[src/rtl/atomrvcore_pkg.sv]
// Shared types, sizes and helpers for the atomrvcore DCCM arbiter.
// The byte-lane width is derived from the 32-bit DCCM word.
package atomrvcore_pkg;

    localparam int NUM_PORTS      = 2;
    localparam int DCCM_DATAWIDTH = 32;
    localparam int BE_WIDTH       = DCCM_DATAWIDTH / 8;

    typedef enum logic [1:0] {
        IDLE,
        RD_WAIT,
        RMW_RD,
        RMW_WR
    } dccm_arb_state_e;

    function automatic logic [DCCM_DATAWIDTH-1:0] be_merge(
        input logic [DCCM_DATAWIDTH-1:0] old_data,
        input logic [DCCM_DATAWIDTH-1:0] new_data,
        input logic [BE_WIDTH-1:0]       be
    );
        logic [DCCM_DATAWIDTH-1:0] merged;
        merged = old_data;
        for (int i = 0; i < BE_WIDTH; i++) begin
            if (be[i]) begin
                merged[8*i +: 8] = new_data[8*i +: 8];
            end
        end
        return merged;
    endfunction

endpackage

[src/rtl/atomrvcore_prio_arb.sv]
// Two-way fixed-priority arbiter: port 0 wins unless port 1 has lost
// STARVE_LIMIT consecutive arbitration cycles, which forces one port 1 grant.
module atomrvcore_prio_arb
    import atomrvcore_pkg::*;
#(
    parameter int STARVE_LIMIT = 4
) (
    input  logic                 clk_i,
    input  logic                 rst_ni,
    input  logic                 en_i,
    input  logic [NUM_PORTS-1:0] valid_i,
    output logic [NUM_PORTS-1:0] grant_o
);

    localparam int CW = $clog2(STARVE_LIMIT + 1);

    logic [CW-1:0] starve_cnt_q, starve_cnt_d;
    logic          force_p1;

    always_comb begin
        grant_o      = '0;
        starve_cnt_d = starve_cnt_q;
        force_p1     = (starve_cnt_q == CW'(STARVE_LIMIT));
        if (en_i) begin
            if (valid_i[1] && (force_p1 || !valid_i[0])) begin
                grant_o[1] = 1'b1;
            end else if (valid_i[0]) begin
                grant_o[0] = 1'b1;
            end
            // A losing port 1 can only be below the limit, so no saturation needed.
            if (grant_o[1]) begin
                starve_cnt_d = '0;
            end else if (valid_i[1]) begin
                starve_cnt_d = starve_cnt_q + 1'b1;
            end
        end
    end

    always_ff @(posedge clk_i or negedge rst_ni) begin
        if (!rst_ni) begin
            starve_cnt_q <= '0;
        end else begin
            starve_cnt_q <= starve_cnt_d;
        end
    end

endmodule

[src/rtl/atomrvcore_dccm_arbiter.sv]
// Shares the single-port, word-write-only DCCM between the LSU (port 0) and a
// DMA/debug master (port 1); sub-word stores become read-modify-write sequences.
module atomrvcore_dccm_arbiter
    import atomrvcore_pkg::*;
#(
    parameter int DATAWIDTH    = 32,
    parameter int STARVE_LIMIT = 4
) (
    input  logic                                 clk_i,
    input  logic                                 rst_ni,
    input  logic [NUM_PORTS-1:0]                 req_valid_i,
    output logic [NUM_PORTS-1:0]                 req_ready_o,
    input  logic [NUM_PORTS-1:0]                 req_we_i,
    input  logic [NUM_PORTS-1:0][BE_WIDTH-1:0]   req_be_i,
    input  logic [NUM_PORTS-1:0][DATAWIDTH-1:0]  req_addr_i,
    input  logic [NUM_PORTS-1:0][DATAWIDTH-1:0]  req_wdata_i,
    output logic [NUM_PORTS-1:0]                 rsp_valid_o,
    output logic [DATAWIDTH-1:0]                 rsp_rdata_o,
    output logic [DATAWIDTH-1:0]                 mem_addr_o,
    output logic                                 mem_rd_en_o,
    output logic                                 mem_wr_en_o,
    output logic [DATAWIDTH-1:0]                 mem_wdata_o,
    input  logic [DATAWIDTH-1:0]                 mem_rdata_i
);

    dccm_arb_state_e       state_q, state_d;
    logic                  owner_q, owner_d;
    logic [DATAWIDTH-1:0]  addr_q, addr_d;
    logic [BE_WIDTH-1:0]   be_q, be_d;
    logic [DATAWIDTH-1:0]  wdata_q, wdata_d;
    logic [DATAWIDTH-1:0]  rdata_q, rdata_d;

    logic [NUM_PORTS-1:0]  grant;
    logic                  sel;
    logic [DATAWIDTH-1:0]  grant_addr;
    logic [BE_WIDTH-1:0]   grant_be;
    logic                  unused_addr_bits;

    assign unused_addr_bits = ^{req_addr_i[0][1:0], req_addr_i[1][1:0]};

    atomrvcore_prio_arb #(
        .STARVE_LIMIT (STARVE_LIMIT)
    ) u_prio_arb (
        .clk_i   (clk_i),
        .rst_ni  (rst_ni),
        .en_i    (state_q == IDLE),
        .valid_i (req_valid_i),
        .grant_o (grant)
    );

    always_comb begin
        state_d     = state_q;
        owner_d     = owner_q;
        addr_d      = addr_q;
        be_d        = be_q;
        wdata_d     = wdata_q;
        rdata_d     = rdata_q;
        req_ready_o = '0;
        rsp_valid_o = '0;
        rsp_rdata_o = '0;
        mem_addr_o  = '0;
        mem_rd_en_o = 1'b0;
        mem_wr_en_o = 1'b0;
        mem_wdata_o = '0;
        sel         = grant[1];
        grant_addr  = {req_addr_i[sel][DATAWIDTH-1:2], 2'b00};
        grant_be    = req_be_i[sel];

        unique case (state_q)
            IDLE: begin
                req_ready_o = grant;
                if (|grant) begin
                    mem_addr_o = grant_addr;
                    owner_d    = sel;
                    addr_d     = grant_addr;
                    if (!req_we_i[sel]) begin
                        mem_rd_en_o = 1'b1;
                        state_d     = RD_WAIT;
                    end else if (&grant_be) begin
                        mem_wr_en_o = 1'b1;
                        mem_wdata_o = req_wdata_i[sel];
                    end else if (|grant_be) begin
                        // Partial store: fetch the old word first, merge later.
                        mem_rd_en_o = 1'b1;
                        be_d        = grant_be;
                        wdata_d     = req_wdata_i[sel];
                        state_d     = RMW_RD;
                    end
                end
            end
            RD_WAIT: begin
                mem_addr_o           = addr_q;
                rsp_valid_o[owner_q] = 1'b1;
                rsp_rdata_o          = mem_rdata_i;
                state_d              = IDLE;
            end
            RMW_RD: begin
                mem_addr_o = addr_q;
                rdata_d    = mem_rdata_i;
                state_d    = RMW_WR;
            end
            RMW_WR: begin
                mem_addr_o  = addr_q;
                mem_wr_en_o = 1'b1;
                mem_wdata_o = be_merge(rdata_q, wdata_q, be_q);
                state_d     = IDLE;
            end
            default: begin
                state_d = IDLE;
            end
        endcase
    end

    always_ff @(posedge clk_i or negedge rst_ni) begin
        if (!rst_ni) begin
            state_q <= IDLE;
            owner_q <= 1'b0;
            addr_q  <= '0;
            be_q    <= '0;
            wdata_q <= '0;
            rdata_q <= '0;
        end else begin
            state_q <= state_d;
            owner_q <= owner_d;
            addr_q  <= addr_d;
            be_q    <= be_d;
            wdata_q <= wdata_d;
            rdata_q <= rdata_d;
        end
    end

endmodule

[config.mk]
export PLATFORM = asap7
export DESIGN_NAME = atomrvcore_dccm_arbiter
export DESIGN_NICKNAME = d
export VERILOG_FILES = /design/src/rtl/atomrvcore_pkg.sv /design/src/rtl/atomrvcore_prio_arb.sv /design/src/rtl/atomrvcore_dccm_arbiter.sv
export SDC_FILE = /design/constraint.sdc
export NUM_CORES = 1
export LEC_CHECK = 0
export CORE_UTILIZATION = 40
export CORNER = BC
export DETAILED_ROUTE_END_ITERATION = 10
export DONT_BUFFER_PORTS = 1
export PLACE_DENSITY = 0.62
export SYNTH_ARGS = -nofsm -noshare
export SYNTH_HDL_FRONTEND = slang
export SYNTH_HIERARCHICAL = 1
export SYNTH_MINIMUM_KEEP_SIZE = 0
export SYNTH_SLANG_ARGS = --single-unit
[constraint.sdc]
# times in ps, capacitances in fF
create_clock -name clk_i -period 470 [get_ports clk_i]
set_input_delay 94 -clock clk_i [delete_from_list [all_inputs] [get_ports clk_i]]
set_output_delay 94 -clock clk_i [all_outputs]
set_load 1 [all_outputs]
[asap7_excerpts/config.mk]
# From asap7/config.mk (excerpt)
# A value set with ?= is a default, which the design's own settings replace.
export DONT_USE_CELLS          = *x1p*_ASAP7* *xp*_ASAP7*
export DONT_USE_CELLS          += SDF* ICG*
export PLACE_DENSITY ?= 0.60
export MIN_ROUTING_LAYER       ?= M2
export MIN_CLK_ROUTING_LAYER   ?= M4
export MAX_ROUTING_LAYER       ?= M7
[asap7_excerpts/tech.lef]
# From asap7/lef/asap7_tech_1x_201209.lef (excerpt)
LAYER M1
  TYPE ROUTING ;
  DIRECTION VERTICAL ;
  PITCH 0.036 ;
  WIDTH 0.018 ;
END M1
LAYER M2
  TYPE ROUTING ;
  DIRECTION HORIZONTAL ;
  WIDTH 0.018 ;
  PITCH 0.045 0.036 ;
END M2
LAYER M3
  TYPE ROUTING ;
  DIRECTION VERTICAL ;
  PITCH 0.036 ;
  WIDTH 0.018 ;
END M3
LAYER M4
  TYPE ROUTING ;
  DIRECTION HORIZONTAL ;
  PITCH 0.048 ;
  WIDTH 0.024 ;
END M4
LAYER M5
  TYPE ROUTING ;
  DIRECTION VERTICAL ;
  PITCH 0.048 ;
  WIDTH 0.024 ;
END M5
LAYER M6
  TYPE ROUTING ;
  DIRECTION HORIZONTAL ;
  PITCH 0.064 ;
  WIDTH 0.032 ;
END M6
LAYER M7
  TYPE ROUTING ;
  DIRECTION VERTICAL ;
  PITCH 0.064 ;
  WIDTH 0.032 ;
  TYPE ROUTING ;
  DIRECTION VERTICAL ;
END M7
# From asap7/lef/asap7sc7p5t_28_R_1x_220121a.lef (excerpt)
SITE asap7sc7p5t
  CLASS CORE ;
  SIZE 0.054 BY 0.270 ;
END asap7sc7p5t
[asap7_excerpts/setRC.tcl]
# From asap7/setRC.tcl (excerpt)
# Resistance in kohm and capacitance in fF, per um of wire. Final timing uses extracted values instead.
set_layer_rc -layer M2 -resistance 4.62311E-02 -capacitance 1.84542E-01
set_layer_rc -layer M3 -resistance 3.63251E-02 -capacitance 1.53955E-01
set_layer_rc -layer M4 -resistance 2.03083E-02 -capacitance 1.89434E-01
set_layer_rc -layer M5 -resistance 1.93005E-02 -capacitance 1.71593E-01
set_layer_rc -layer M6 -resistance 1.18619E-02 -capacitance 1.76146E-01
set_layer_rc -layer M7 -resistance 1.25311E-02 -capacitance 1.47030E-01
set_wire_rc -signal -resistance 3.23151E-02 -capacitance 1.73323E-01
set_wire_rc -clock -resistance 5.13971E-02 -capacitance 1.44549E-01
[asap7_excerpts/cells.lib]
/* An excerpt, not the whole library; the values are those that the flow read. Cells: for some kinds
   of gate, the type with the most instances after synthesis of the first run. It also covers part
   of the worst setup path after synthesis of the first run. Delay tables are given for some arcs of
   that path. Where several tables fit an arc's edges, the slowest sets its delay; tables that set
   no delay on this path are left out. The other tables are samples, cut to their first index
   points. All files have the units and conditions of the first. Everything else is left out. */
/* asap7/lib/NLDM/asap7sc7p5t_AO_RVT_FF_nldm_211120.lib.gz */
library (asap7sc7p5t_AO_RVT_FF_nldm_211120) {
  delay_model : table_lookup;
  capacitive_load_unit (1,ff);
  leakage_power_unit : "1pW";
  time_unit : "1ps";
  voltage_unit : "1V";
  input_threshold_pct_fall : 50;
  input_threshold_pct_rise : 50;
  nom_temperature : 0;
  nom_voltage : 0.77;
  output_threshold_pct_fall : 50;
  output_threshold_pct_rise : 50;
  slew_lower_threshold_pct_fall : 10;
  slew_lower_threshold_pct_rise : 10;
  slew_upper_threshold_pct_fall : 90;
  slew_upper_threshold_pct_rise : 90;
  operating_conditions (PVT_0P77V_0C) {
    process : 1;
    temperature : 0;
    voltage : 0.77;
  }
  lu_table_template (delay_template_7x7_x1) {
    variable_1 : input_net_transition;
    variable_2 : total_output_net_capacitance;
  }
  power_lut_template (power_template_7x7_x1) {
    variable_1 : input_transition_time;
    variable_2 : total_output_net_capacitance;
  }
  cell (AO21x1_ASAP7_75t_R) {
    area : 0.08748;
    leakage_power () {
      value : 82.0151;
    }
    pin (Y) {
      direction : output;
      function : "(A1 * A2) + (B)";
      internal_power () {
        related_pin : "B";
        when : "(!A1 * !A2)";
        rise_power (power_template_7x7_x1) {
          index_1 ("5, 10");
          index_2 ("0.72, 1.44, 2.88");
          values ( \
            "0.124563, 0.130423, 0.135505", \
            "0.118582, 0.123404, 0.128664" \
          );
        }
      }
    }
    pin (A1) {
      direction : input;
      capacitance : 0.620008;
    }
    pin (A2) {
      direction : input;
      capacitance : 0.634173;
    }
    pin (B) {
      direction : input;
      capacitance : 0.634463;
    }
  }
  cell (AOI21x1_ASAP7_75t_R) {
    area : 0.11664;
    pin (Y) {
      direction : output;
      function : "(!A1 * !B) + (!A2 * !B)";
      timing () {
        related_pin : "B";
        timing_sense : negative_unate;
        timing_type : combinational;
        when : "(A1 * !A2)";
        cell_rise (delay_template_7x7_x1) {
          index_1 ("5, 10, 20, 40, 80, 160, 320");
          index_2 ("0.36, 0.72, 1.44, 2.88, 5.76, 11.52, 23.04");
          values ( \
            "6.58224, 7.57425, 9.47029, 13.229, 20.5693, 35.1955, 64.3612", \
            "8.05003, 9.04459, 10.9626, 14.6989, 22.0752, 36.696, 65.8836", \
            "10.1169, 11.4443, 13.8547, 17.8818, 25.2913, 39.8242, 68.9943", \
            "12.9424, 14.6526, 17.8209, 23.0963, 31.6689, 46.3363, 75.462", \
            "16.785, 19.029, 23.0274, 29.9133, 41.2563, 59.0409, 88.1461", \
            "22.3696, 25.2988, 30.3598, 39.3327, 54.1722, 77.5126, 113.554", \
            "30.5717, 34.2711, 40.972, 52.4448, 71.599, 102.22, 149.492" \
          );
        }
      }
    }
    pin (A1) {
      direction : input;
      capacitance : 1.23979;
    }
    pin (A2) {
      direction : input;
      capacitance : 1.08977;
    }
    pin (B) {
      direction : input;
      capacitance : 1.24162;
    }
  }
}
/* asap7/lib/NLDM/asap7sc7p5t_INVBUF_RVT_FF_nldm_220122.lib.gz */
library (asap7sc7p5t_INVBUF_RVT_FF_nldm_211120) {
  lu_table_template (delay_template_7x7_x1) {
    variable_1 : input_net_transition;
    variable_2 : total_output_net_capacitance;
  }
  cell (BUFx2_ASAP7_75t_R) {
    area : 0.0729;
    leakage_power () {
      value : 86.9786;
    }
    pin (Y) {
      direction : output;
      function : "A";
    }
    pin (A) {
      direction : input;
      capacitance : 0.577042;
    }
  }
  cell (BUFx3_ASAP7_75t_R) {
    area : 0.08748;
    pin (Y) {
      direction : output;
      function : "A";
      timing () {
        related_pin : "A";
        timing_sense : positive_unate;
        timing_type : combinational;
        cell_rise (delay_template_7x7_x1) {
          index_1 ("5, 10, 20, 40, 80, 160, 320");
          index_2 ("1.44, 2.88, 5.76, 11.52, 23.04, 46.08, 92.16");
          values ( \
            "11.5991, 13.2707, 16.1685, 21.4832, 31.7658, 52.1587, 92.8633", \
            "13.1278, 14.7776, 17.6644, 22.9715, 33.2555, 53.6453, 94.3518", \
            "15.8255, 17.495, 20.3944, 25.6585, 35.9459, 56.3511, 97.0527", \
            "19.397, 21.1285, 24.0605, 29.4169, 39.6587, 60.0748, 100.767", \
            "24.01, 25.8579, 28.8689, 34.2457, 44.549, 64.9698, 105.804", \
            "29.7434, 31.8028, 35.0564, 40.4207, 50.6544, 71.1613, 111.883", \
            "36.184, 38.5544, 42.1955, 48.0169, 58.3653, 78.6883, 119.356" \
          );
        }
      }
    }
    pin (A) {
      direction : input;
      capacitance : 0.693513;
    }
  }
}
/* asap7/lib/NLDM/asap7sc7p5t_SIMPLE_RVT_FF_nldm_211120.lib.gz */
library (asap7sc7p5t_SIMPLE_RVT_FF_nldm_250407) {
  cell (AND2x2_ASAP7_75t_R) {
    area : 0.08748;
    cell_leakage_power : 91.3895;
    leakage_power () {
      value : 91.3895;
    }
    pin (Y) {
      direction : output;
      function : "(A * B)";
    }
    pin (A) {
      direction : input;
      capacitance : 0.565527;
    }
    pin (B) {
      direction : input;
      capacitance : 0.577011;
    }
  }
}
/* asap7/lib/NLDM/asap7sc7p5t_SEQ_RVT_FF_nldm_220123.lib */
library (asap7sc7p5t_SEQ_RVT_FF_nldm_220123) {
  power_lut_template (passive_power_template_7x1) {
    variable_1 : input_transition_time;
  }
  cell (DFFASRHQNx1_ASAP7_75t_R) {
    area : 0.37908;
    leakage_power () {
      value : 190.671;
    }
    pin (QN) {
      direction : output;
      function : "IQN";
    }
    pin (CLK) {
      direction : input;
      capacitance : 0.503152;
      internal_power () {
        when : "(!D * !RESETN * !SETN * !QN)";
        rise_power (passive_power_template_7x1) {
          index_1 ("5, 10");
          values ( \
            "0.3345, 0.32966" \
          );
        }
      }
    }
    pin (D) {
      direction : input;
      capacitance : 0.623429;
    }
    pin (RESETN) {
      direction : input;
      capacitance : 0.802909;
    }
    pin (SETN) {
      direction : input;
      capacitance : 1.16446;
    }
    ff (IQN,IQNN) {
      clear : "!SETN";
      clocked_on : "CLK";
      next_state : "!D";
      preset : "!RESETN";
    }
  }
}
[Word level (Yosys, flattened, before mapping)]
Cells that the tools add are included.
Word-level totals
  flip-flop bits (word level): 104
  bits in latches: 0
  memory bits (writable): 0
  ROM bits: 0
  input bits: 174
  output and inout port bits: 102
  memories kept: 0
Operators by class
  add/sub/neg operators: 1
  multiply operators: 0
  divide/modulo/power cells: 0
  $lt $le $gt $ge: 3
  equal/unequal tests: 7
  shift-type cells: 0
  mux-type cells: 44
  bitwise operators: 1
  reduce and logical (&&, ||, !) cells: 15
Operators by type and width (number)
  $mux W32: 9
  $pmux W32 S2: 2
  $mux W8: 4
  $mux W1: 15
  $mux W2: 7
  $mux W4: 2
  $mux W3: 2
  $ne A3 B3 Y1 const B: 2
  $pmux W2 S3: 1
  $reduce_and A5 Y1: 1
  $eq A2 B2 Y1 const B: 2
  $lt A1 B2 Y1 const B: 2
  $reduce_and A2 Y1: 2
  $reduce_and A4 Y1: 1
  $reduce_or A2 Y1: 2
  $reduce_or A4 Y1: 1
  $add A3 B1 Y3 const B: 1
  $eq A3 B3 Y1 const B: 1
  $reduce_and A3 Y1: 1
  $reduce_or A3 Y1: 1
  $eq A2 B1 Y1 const B: 1
  $logic_and A1 B1 Y1: 2
  $logic_not A2 Y1: 1
  $ne A2 B2 Y1 const B: 1
  7 further kinds: 7

[Depth between registers and ports, before layout]
Gate-level depths: netlist of the first run.
  depth in word-level cells: 14
  gate-level depth with buffers: 14
  gate-level depth less buffers: 8

[Hierarchy]
The synthesis of the first run kept the hierarchy.
Modules (own cells, without submodules)
  atomrvcore_dccm_arbiter: times used 1, cells each 728, area an instance 102.556 µm², seq. area each 38.287 µm²
  atomrvcore_prio_arb: times used 1, cells each 22, area an instance 2.858 µm², seq. area each 1.137 µm²

[Least setup slack after synthesis of the first run]
No wires, ideal clock.
  kind: register to output
  from: register state_q[0]
  to: output port mem_wdata_o[0]
  arrival time: 301.4 ps
  slack: 74.6 ps
  stages on the path, launching flop included: 13
  path buffers: 4
  cells stage by stage: DFFASRHQNx1 AND2x2 BUFx2 BUFx2 NAND2x1 AOI21x1 BUFx6f AND2x2 AO31x2 AND2x2 AND5x1 BUFx3 AO21x1
Between the ends
  cells in the longest elaborated chain, start to end: 9
Ends and longest elaborated chain
  start: declaration: line atomrvcore_dccm_arbiter.sv:26  | dccm_arb_state_e state_q, state_d;
  start signal: assignment: line atomrvcore_dccm_arbiter.sv:123  | state_q <= state_d;
  $logic_not A2 Y1 (*): line atomrvcore_dccm_arbiter.sv:46  | .en_i (state_q == IDLE),
  $mux W2 (*): line atomrvcore_prio_arb.sv:24  | if (en_i) begin
  net grant[1]: line atomrvcore_dccm_arbiter.sv:33  | logic [NUM_PORTS-1:0] grant;
  $mux W4 (implied by the code) (2 in series): line atomrvcore_dccm_arbiter.sv:67  | grant_be = req_be_i[sel];
  $reduce_and A4 Y1: line atomrvcore_dccm_arbiter.sv:79  | end else if (&grant_be) begin
  $mux W32: line atomrvcore_dccm_arbiter.sv:79
  $mux W32: line atomrvcore_dccm_arbiter.sv:76  | if (!req_we_i[sel]) begin
  $mux W32 (*): line atomrvcore_dccm_arbiter.sv:72  | if (|grant) begin
  $pmux W32 S2 (*): line atomrvcore_dccm_arbiter.sv:69  | unique case (state_q)
  end: declaration: line atomrvcore_dccm_arbiter.sv:22  | output logic [DATAWIDTH-1:0] mem_wdata_o,
Mark *: on every way through the listed nets, which the timed path passes. The rest lies on a longest branch. The select of a mux whose other input is x is not followed.

[Worst setup path in the final report of the first run]
  from: register state_q[0]
  to: output port mem_wdata_o[3]
RTL lines (line)
  $logic_not A2 Y1: atomrvcore_dccm_arbiter.sv:46
  $mux W2: atomrvcore_prio_arb.sv:24
  net grant[0]: atomrvcore_dccm_arbiter.sv:33
  $reduce_or A2 Y1: atomrvcore_dccm_arbiter.sv:72
  $mux W32: atomrvcore_dccm_arbiter.sv:72
  $pmux W32 S2: atomrvcore_dccm_arbiter.sv:69
The timed path passes the listed nets, and every way through them passes these cells. The select of a mux whose other input is x is not followed.

[The excerpt's cells in the synthesized netlist of the first run]
Instances and area
  DFFASRHQNx1: number 104, total area 39.424 µm²
  AO21x1: number 104, total area 9.098 µm²
  AND2x2: number 99, total area 8.661 µm²
  AOI21x1: number 70, total area 8.165 µm²
  BUFx2: number 54, total area 3.937 µm²
  BUFx3: number 6, total area 0.525 µm²
  other types (28): number 313, total area 35.604 µm²
  total: number 750, total area 105.413 µm²

[Worst setup path after synthesis of the first run, arc by arc]
No wires, ideal clock.
Start of the path
  kind: register to output
  launch clock arrival: 0.0 ps
Arc by arc
  DFFASRHQNx1: timing arc CLK to QN, edge in and out rise to rise, input slew 0.0 ps, fanout 7, load 4.79 fF, arc delay 51.2 ps, arrival at the output 51.2 ps
  AND2x2: timing arc B to Y, edge in and out rise to rise, input slew 38.3 ps, fanout 1, load 0.58 fF, arc delay 20.4 ps, arrival at the output 71.6 ps
  BUFx2: timing arc A to Y, edge in and out rise to rise, input slew 6.8 ps, fanout 7, load 5.65 fF, arc delay 19.6 ps, arrival at the output 91.2 ps
  BUFx2: timing arc A to Y, edge in and out rise to rise, input slew 19.6 ps, fanout 12, load 14.18 fF, arc delay 34.7 ps, arrival at the output 125.9 ps
  NAND2x1: timing arc B to Y, edge in and out rise to fall, input slew 44.8 ps, fanout 4, load 3.00 fF, arc delay 18.2 ps, arrival at the output 144.1 ps
  AOI21x1: timing arc B to Y, edge in and out fall to rise, input slew 24.4 ps, fanout 1, load 1.33 fF, arc delay 14.3 ps, arrival at the output 158.5 ps
  BUFx6f: timing arc A to Y, edge in and out rise to rise, input slew 17.3 ps, fanout 9, load 9.56 fF, arc delay 18.2 ps, arrival at the output 176.7 ps
  AND2x2: timing arc A to Y, edge in and out rise to rise, input slew 13.1 ps, fanout 2, load 2.24 fF, arc delay 17.6 ps, arrival at the output 194.3 ps
  AO31x2: timing arc B to Y, edge in and out rise to rise, input slew 10.8 ps, fanout 2, load 1.15 fF, arc delay 18.4 ps, arrival at the output 212.7 ps
  AND2x2: timing arc B to Y, edge in and out rise to rise, input slew 9.0 ps, fanout 2, load 1.90 fF, arc delay 16.5 ps, arrival at the output 229.2 ps
  AND5x1: timing arc A to Y, edge in and out rise to rise, input slew 10.0 ps, fanout 6, load 3.88 fF, arc delay 34.6 ps, arrival at the output 263.8 ps
  BUFx3: timing arc A to Y, edge in and out rise to rise, input slew 30.3 ps, fanout 10, load 6.20 fF, arc delay 22.7 ps, arrival at the output 286.5 ps
  AO21x1: timing arc A1 to Y, edge in and out rise to rise, input slew 16.0 ps, fanout 1, load 1.00 fF, arc delay 14.9 ps, arrival at the output 301.4 ps
At the end point
  arrival time: 301.4 ps
  data required time: 376.0 ps
  slack: 74.6 ps

==> impl_metrics.ini, run 1 <==
[timing]
layout_setup_ws_ps = 21.7
fin_crit_sh = 0.954
relSlewSlack = 0.373
worst_pin_slew_ps = 200
tns_ps = 0
fmax_ghz = 2.23
hold_violations = 0
slew_viol_final = 0
clock-skew-final_ps = 3.35
setup_viol = 0
min_period_ps = 448
grt_setup_unrepaired = false
hold_slack_ps = 27.2

[grt]
grt_pass1_vias = 6740
gr-total-overflow = 0
grt_usage = 0.0871
grt_pass1_wl_um = 3610
grt_max_degree = 105

[die]
dieArea_um2 = 332
dieWidth_um = 18.2
core_area_um2 = 258
initial_core_util = 0.408
die_height_um = 18.2
rows = 59
num_io_pins = 276

[final_layout]
num_antenna_cells = 0
nFillCells = 1376
drive_gt1_frac = 0.304
instances_no_fill = 930
synthToLayoutAreaGrowth_pct = 3.94
nNetsFinal = 981

[routing]
initialDrtViolationCount = 142
vias_per_cell = 7.88
antenna_left = 0
drc = 0
firstDrtPassIters = 4
routed_wl_um = 2480
routedWlPerCell_um = 2.66
vias = 7330

[cts]
cts_num_sinks = 104
clk_pin_slew_ps = 23
postCtsHoldBufs = 0
htreeDepth = 3
cts_tree = done
clock_path_buffers = 2
numCtsBuffers = 9
clock_latency_ps = 50
cts.root.buffer_cell = BUFx4

[power]
pwr-share-seq = 0.374
clkPwrFrac = 0.093
power_frac_comb = 0.534
irDropWorstVdd_uv = 4300
p_leak_nw = 53.9
internal_power_mw = 1.13
p_sw_mw = 0.801
switching_share = 0.414
powerDensity_mw_per_mm2 = 17600

[synth]
ys_ff_latch = 104
synth.avg_cell_area_um2 = 0.141
yosys_warnings = 33
async_flop_share = 1.00
synth_area_um2 = 105
synth.distinct_cells = 34
ys_seq_area_frac = 0.374
ys_dominant_reg_cell = DFFASRHQNx1
synthCells = 750

[placed_design]
pre_cts_slack_ps = 39.4
place_congestion = 0.538
hpwl_um = 1710
dp_cells = 910
io_buffers = 0

[critical_path]
critPathMaxFanout = 35
worstSetupPathType = reg -> out
cp-end-kind = output port
required_ps = 376
arrival_ps = 354
crit_path_start_kind = flop

[outcome]
outcome = completed

[hold_path]
min_path_type = in -> async

[run]
cap_violations = 0
[layout make-up]
cell class / count / area [um2] / share of cell area
clock buffer: 10 / 0.991 / 0.00905
clock inverter: 6 / 0.525 / 0.00479
inverter: 39 / 1.79 / 0.0164
multi-input combinational: 530 / 57.2 / 0.522
sequential: 104 / 39.4 / 0.360
tap: 118 / 3.44 / 0.0314
tie: 106 / 4.64 / 0.0423
timing repair buffer: 16 / 1.49 / 0.0136
timing repair inverter: 1 / 0.0875 / 0.000798
[kinds of logic after synthesis]
family,Yosys count,share of synthesized area
AND/OR/NAND/NOR,220,0.187
buffers and inverters,113,0.0828
flip-flops,104,0.374
AO/OA/AOI/OAI,309,0.353
XOR/XNOR,1,0.00152
other,3,0.00124
[cells in the mapped netlist, types with 4 or more instances]
cell type,number,area (um2)
AO21x1,104,9.10
DFFASRHQNx1,104,39.4
AND2x2,99,8.66
AOI21x1,70,8.16
BUFx2,54,3.94
AND3x1,39,3.41
INVx1,37,1.62
NOR2x1,35,3.06
OA21x2,35,3.57
OA211x2,34,3.97
AO31x2,33,7.70
NAND2x1,33,2.89
OAI22x1,30,4.37
BUFx6f,9,1.31
BUFx3,6,0.525
AND4x1,4,0.408
BUFx12f,4,1.05
[metal layers]
| metal | vias up | global-route usage | routed length (um) | share of wire |
|---|---|---|---|---|
| M3 | 555 | 0.158 | 1070 | 0.43 |
| M1 | 2609 | - | - | - |
| M6 | 0 | 0 | 0 | 0 |
| M2 | 4019 | 0.192 | 876 | 0.35 |
| M4 | 147 | 0.0512 | 368 | 0.15 |
| M7 | - | 0 | 0 | 0 |
| M5 | 0 | 0.0326 | 158 | 0.064 |
[registers in the layout, indices dropped and copies added (netlist names)]
register,count
rdata_q,32
wdata_q,32
addr_q,30
be_q,4
u_prio_arb/starve_cnt_q,3
state_q,2
owner_q,1
[power groups by stage]
stage / combinational [mW] / sequential, mW / clock (mW)
after floorplan: 1.01 / 0.686 / 0
after global placement: 1.02 / 0.731 / 0
after detailed placement: 1.03 / 0.732 / 0
after CTS: 1.03 / 0.723 / 0.183
after global routing: 1.08 / 0.732 / 0.192
final: 1.03 / 0.722 / 0.179
[cell usage in the layout (no fill, tap or decap), drive strengths merged]
master / synthesis / layout
AO21: 105 / 105
DFFASRHQN: 104 / 104
TIEHI: 2 / 104
AND2: 101 / 101
AOI21: 70 / 70
INV: 39 / 46
AND3: 40 / 40
OA21: 35 / 35
NOR2: 35 / 35
OA211: 34 / 34
AO31: 33 / 33
NAND2: 33 / 33
OAI22: 30 / 30
BUF: 74 / 26
AND4: 4 / 4
OR2: 2 / 2
TIELO: 1 / 2
OR4: 2 / 2
AND5: 1 / 1
OAI21: 1 / 1
NAND3: 1 / 1
OR3: 1 / 1
XOR2: 1 / 1
AO221: 1 / 1
[timing repair]
action                                 CTS  global route
setup buffers                            0             3
endpoints found under the hold margin    0             0
setup endpoints to repair                0            24
resized for setup                        0             2
[stage by stage]
stage | cell area, um2 | total power [mW] | util
finish | 110 | 1.93 | 0.425
global route | 110 | 2.01 | 0.425
CTS | 109 | 1.94 | 0.423
detailed placement | 108 | 1.76 | 0.417
global placement | 108 | 1.76 | 0.417
floorplan | 110 | 1.70 | -
[worst max-delay path: stages, from the launching register on]
cell and delay (ps):
DFFASRHQNx1 61, AND2x2 25, BUFx4f 36, OA211x2 53, AO31x2 17, AND2x2 14, AND5x1 35, BUFx6f 30
AO21x1 23
[worst paths after layout]
check | slack (ps) | startpoint | endpoint | cells after the start
min in group clk_i | 40 | mem_rdata_i[30] | rdata_q[30]$_DFFE_PN0P_ | 1
min | 27 | rst_ni | wdata_q[21]$_DFFE_PN0P_ | 0
min reg2reg | 52 | addr_q[31]$_DFFE_PN0P_ | addr_q[31]$_DFFE_PN0P_ | 2
max in group asynchronous | 398 | rst_ni | addr_q[22]$_DFFE_PN0P_ | 0
max reg2reg | 70 | state_q[0]$_DFFE_PN0P_ | wdata_q[19]$_DFFE_PN0P_ | 10
max | 22 | state_q[0]$_DFFE_PN0P_ | mem_wdata_o[3] | 8
Note: power is estimated with default switching activity, not from simulation.
==> run 2: changes to the inputs <==
SYNTH_HIERARCHICAL = not set   (was 1)
SYNTH_MINIMUM_KEEP_SIZE = not set   (was 0)
clock period = 510 ps   (was 470 ps; I/O delays follow)
==> run 2 against run 1 <==
Against the previous run: cell count rose by 2.4%; via count rose by 0.20%; register-to-register slack improved by 86 ps; sequential share of layout area rose by 2.0 points; combinational power fell by 7%; critical path depth fell by 1; global-route usage rose by 0.14 points; core utilization rose by 0.66 points; largest cell class unchanged; highest routed layer unchanged.
==> impl_metrics.ini, run 2 <==
[final_layout]
multi_input_area_um2 = 51.9
num_antenna_cells = 0
design_area_um2 = 104
nFillCells = 1291
nNetsFinal = 1007
synthToLayoutAreaGrowth_pct = 5.10
reg_top3 = rdata_q: 32 flops, wdata_q: 32 flops, addr_q: 30 flops
fin_util = 0.431
mostFrequentLayoutCells = AO21x1 (166), AND3x1 (104), DFFASRHQNx1 (104), TIEHIx1 (104), NAND2x1 (102)
instances_no_fill = 952
drive_gt1_frac = 0.163
mostFrequentLayoutCell = AO21x1
register_area_um2 = 39.4

[cts]
cts_resized = 0
clk_pin_slew_ps = 24
cts_num_sinks = 104
cts_tree = done
htreeDepth = 3
clock_latency_ps = 50
clock_path_buffers = 2
numCtsBuffers = 9
cts.root.buffer_cell = BUFx4
postCtsHoldBufs = 0
cts_setup_buffers = 0

[synth]
synth.distinct_cells = 27
synth_area_um2 = 98.9
ys_seq_area_frac = 0.399
synth_top_cells_by_area = DFFASRHQNx1 (40%), AO21x1 (15%), AND3x1 (9.2%)
async_flop_share = 1.00
synthTopCellsByCount = AO21x1 (166), AND3x1 (104), DFFASRHQNx1 (104)
yosys_warnings = 1
ys_ff_latch = 104
yosysTopAreaCell = DFFASRHQNx1
synth.avg_cell_area_um2 = 0.127
synthCells = 781
synth_top_area_frac = 0.399
yosysMostFrequentCell = AO21x1
ys_dominant_reg_cell = DFFASRHQNx1

[grt]
gr-total-overflow = 0
grt_pass1_wl_um = 3600
grt_pass1_vias = 6658
grt_usage = 0.0885
grt_max_degree = 105

[routing]
vias_per_cell = 7.72
routedWlPerCell_um = 2.53
firstDrtPassIters = 4
vias = 7345
m2Wirelength_um = 908
routed_wl_um = 2410
drc = 0
m4_wirelength_um = 333
antenna_left = 0
route.m3.wl_um = 1040
initialDrtViolationCount = 195

[critical_path]
crit_slowest_cell = AND3x2
crit_path_start_kind = flop
path_cells = BUFx3 > AND2x4 > NAND2x2 > OA21x2 > AO21x1 > AND3x2 > OR2x2
required_ps = 408
r2r_end = wdata_q[12]$_DFFE_PN0P_
cp-startpoint = state_q[1]$_DFFE_PN0P_
path_delay_family = simple AND/OR/NAND/NOR gates
critPathMaxFanout = 38
worstSetupPathType = reg -> out
reg2reg_slack_ps = 156
reg2reg_depth = 8
cp-end-kind = output port
r2r-start = state_q[1]$_DFFE_PN0P_
arrival_ps = 347
cpPeakStageDelay_ps = 59
crit_buf_inv = 1

[timing]
min_period_ps = 449
clock-skew-final_ps = 3.73
fmax_ghz = 2.23
grt_setup_unrepaired = false
hold_violations = 0
layout_setup_ws_ps = 60.8
fin_crit_sh = 0.881
slew_viol_final = 0
setup_viol = 0
relSlewSlack = 0.287
tns_ps = 0
hold_slack_ps = 29.5
worst_pin_slew_ps = 228

[die]
dieWidth_um = 17.7
die_height_um = 17.7
num_io_pins = 276
rows = 57
dieArea_um2 = 314
initial_core_util = 0.410
core_area_um2 = 241

[power]
switching_share = 0.410
clkPwrFrac = 0.101
irDropWorstVdd_uv = 3790
p_leak_nw = 51.9
pwr-share-seq = 0.379
internal_power_mw = 1.09
power_mw = 1.84
p_sw_mw = 0.755
powerDensity_mw_per_mm2 = 17700
power_frac_comb = 0.520

[placed_design]
pre_cts_slack_ps = 83.2
place_congestion = 0.534
placed_area_um2 = 102
dp_cells = 936
hpwl_um = 1650
io_buffers = 0

[run]
cap_violations = 0

[hold_path]
min_path_type = in -> async

[outcome]
outcome = completed
-- run 2: power groups by stage --
| stage | logic (mW) | registers (mW) | clock network [mW] |
|---|---|---|---|
| final | 0.957 | 0.698 | 0.186 |
| after floorplan | 0.934 | 0.661 | 0 |
| after global placement | 0.953 | 0.707 | 0 |
| after CTS | 0.960 | 0.699 | 0.191 |
| after global routing | 1.01 | 0.710 | 0.198 |
| after detailed placement | 0.958 | 0.708 | 0 |
-- run 2: kinds of logic (layout without fill, tap and decap cells) --
family | Yosys count | count (layout) | share of synthesized area
other cells | 2 | 106 | 0.000885
flops | 104 | 104 | 0.399
compound gates | 277 | 277 | 0.267
simple gates | 287 | 287 | 0.258
buf+inv | 111 | 64 | 0.0751
-- run 2: final cells by class --
type / instances / share of cell area
multi-input combinational: 564 / 0.500
tap: 114 / 0.0320
timing repair buffer: 8 / 0.00730
sequential: 104 / 0.379
clock inverter: 4 / 0.00575
inverter: 40 / 0.0171
tie: 106 / 0.0446
clock buffer: 12 / 0.0140
-- run 2: worst max path at each step --
stage                           endpoint  slack, ps  cells after the start
after detailed placement     mem_wr_en_o         83                      6
after global routing         mem_wr_en_o         44                      7
after floorplan           mem_wdata_o[0]        166                      8
final                        mem_wr_en_o         61                      7
after CTS                    mem_wr_en_o         56                      7
after global placement       mem_wr_en_o         82                      6
-- run 2: layer usage --
layer | share of wire | global-route usage
M5 | 0.054 | 0.0350
M6 | 0 | 0
M3 | 0.43 | 0.158
M2 | 0.38 | 0.199
M7 | 0 | 0
M4 | 0.14 | 0.0471
-- run 2: worst register-to-register path, delay by kind of cell (launching register included) --
kind | cells | stage delay, ps
AO/OA/AOI/OAI | 3 | 103
buffers and inverters | 3 | 116
flip-flops | 1 | 47
AND/OR/NAND/NOR | 2 | 75
==> run 3: changes to the inputs <==
HOLD_SLACK_MARGIN = 10.0   (was not set)
SYNTH_HIERARCHICAL = 1   (was not set)
SYNTH_MINIMUM_KEEP_SIZE = 0   (was not set)
==> run 3 against run 2 <==
Against the previous run: sequential share of layout area fell by 2.2 points; critical endpoint is now mem_wdata_o[2]; highest routed layer unchanged; core utilization fell by 0.40 points; global-route usage decreased by 0.25 points; total power down 1.9%.
==> impl_metrics.ini, run 3 (synthesized netlist as in run 1, its figures left out) <==
[outcome]
outcome = completed

[power]
clkPwrFrac = 0.105
power_frac_comb = 0.528
internal_power_mw = 1.07
powerDensity_mw_per_mm2 = 16400
p_sw_mw = 0.740
switching_share = 0.410
pwr-share-seq = 0.367
irDropWorstVdd_uv = 3620
p_leak_nw = 54.2

[critical_path]
reg2reg_slack_ps = 90
required_ps = 408
arrival_ps = 380
critPathMaxFanout = 35
cp-startpoint = state_q[0]$_DFFE_PN0P_
crit_slowest_cell = DFFASRHQNx1
cp-end-kind = output port
worstSetupPathType = reg -> out
r2r-start = state_q[0]$_DFFE_PN0P_
path_cells = AND2x2 > BUFx3 > OA211x2 > AO31x2 > AND2x2 > AND5x1 > BUFx3 > AO21x1
crit_path_start_kind = flop
cpPeakStageDelay_ps = 61

[grt]
use_m4 = 0.0512
gr-total-overflow = 0
grt_util_m2 = 0.193
globalRoutem3Util = 0.153
globalRoute.busiestLayer = M2
grt_max_degree = 105
grt_usage = 0.0860
grt_pass1_wl_um = 3580
grt_pass1_vias = 6614

[routing]
vias_per_cell = 7.77
vias = 7215
firstDrtPassIters = 4
antenna_left = 0
initialDrtViolationCount = 148
drc = 0
routed_wl_um = 2440
routedWlPerCell_um = 2.63

[cts]
cts_resized = 0
cts_num_sinks = 104
clk_pin_slew_ps = 26
numCtsBuffers = 9
cts_tree = done
clock_path_buffers = 2
cts.root.buffer_cell = BUFx4
htreeDepth = 3
postCtsHoldBufs = 0
clock_latency_ps = 50
cts_setup_buffers = 0

[die]
core_area_um2 = 258
num_io_pins = 276
dieArea_um2 = 332
rows = 59
die_height_um = 18.2
dieWidth_um = 18.2
initial_core_util = 0.408

[timing]
setup_viol = 0
clock-skew-final_ps = 2.97
layout_setup_ws_ps = 27.6
fin_crit_sh = 0.946
grt_setup_unrepaired = false
hold_violations = 0
min_period_ps = 482
slew_viol_final = 0
tns_ps = 0
worst_pin_slew_ps = 201
fmax_ghz = 2.07
relSlewSlack = 0.371

[final_layout]
fin_util = 0.427
mostFrequentLayoutCells = AO21x1 (104), DFFASRHQNx1 (104), TIEHIx1 (104), AND2x2 (99), AOI21x1 (70)
nNetsFinal = 980
instances_no_fill = 929
drive_gt1_frac = 0.303
nFillCells = 1339
reg_top3 = rdata_q: 32 flops, wdata_q: 32 flops, addr_q: 30 flops
num_antenna_cells = 0
synthToLayoutAreaGrowth_pct = 4.58

[placed_design]
dp_cells = 913
io_buffers = 0
place_congestion = 0.540
hpwl_um = 1730
pre_cts_slack_ps = 71.1

[hold_path]
min_path_type = in -> async

[run]
cap_violations = 0
## run 3: cell types whose count changed in the layout (fill, tap and decap cells not counted), moves of 36 or more
cell / previous run / this run
AND2x2: 1 / 99
AND3x1: 104 / 39
AO21x1: 166 / 104
AOI21x1: 3 / 70
NAND2x1: 102 / 33
OA21x2: 71 / 35
## run 3: per-stage QoR
stage | area (um2) | hold slack (ps) | total power, mW
floorplan | 110 | 49.6 | 1.57
global placement | 108 | 50.3 | 1.62
detailed placement | 108 | 50.9 | 1.63
CTS | 110 | 30.2 | 1.82
global route | 110 | 27.0 | 1.88
finish | 110 | 30.1 | 1.81
## run 3: worst max-delay path, delay by kind of cell (launching register included)
family                 cells  cell delay (ps)
AO/OA/AOI/OAI              3              105
buffers and inverters      2               70
flip-flops                 1               61
AND/OR/NAND/NOR            3               73
## run 3: layout make-up
type / count / area, um2 / area share
Sequential cell: 104 / 39.4 / 0.358
Tap cell: 118 / 3.44 / 0.0312
Clock buffer: 11 / 1.33 / 0.0120
Clock inverter: 5 / 0.977 / 0.00886
Inverter: 39 / 1.79 / 0.0163
Tie cell: 106 / 4.64 / 0.0421
Multi-Input combinational cell: 530 / 57.2 / 0.519
Timing Repair Buffer: 16 / 1.46 / 0.0132
## run 3: power by group through the flow
stage | combinational (mW) | sequential, mW | clock (mW)
after floorplan | 0.933 | 0.632 | 0
after global placement | 0.950 | 0.673 | 0
final | 0.953 | 0.663 | 0.190
after CTS | 0.957 | 0.665 | 0.194
after detailed placement | 0.957 | 0.674 | 0
after global routing | 1.00 | 0.674 | 0.202
## run 3: worst paths after layout
kind,to,cells after the start
setup reg to reg,wdata_q[18]$_DFFE_PN0P_,10
max in group asynchronous,u_prio_arb/starve_cnt_q[1]$_DFFE_PN0P_,0
setup / recovery,mem_wdata_o[2],8
hold / removal,rdata_q[21]$_DFFE_PN0P_,0
min in group clk_i,rdata_q[21]$_DFFE_PN0P_,1
hold reg to reg,addr_q[7]$_DFFE_PN0P_,2
## run 3: routing by layer
layer / vias to the layer above / wire, um
M1: 2607 / -
M2: 3956 / 881
M3: 509 / 1050
M4: 143 / 366
M5: 0 / 150
M6: 0 / 0
M7: - / 0
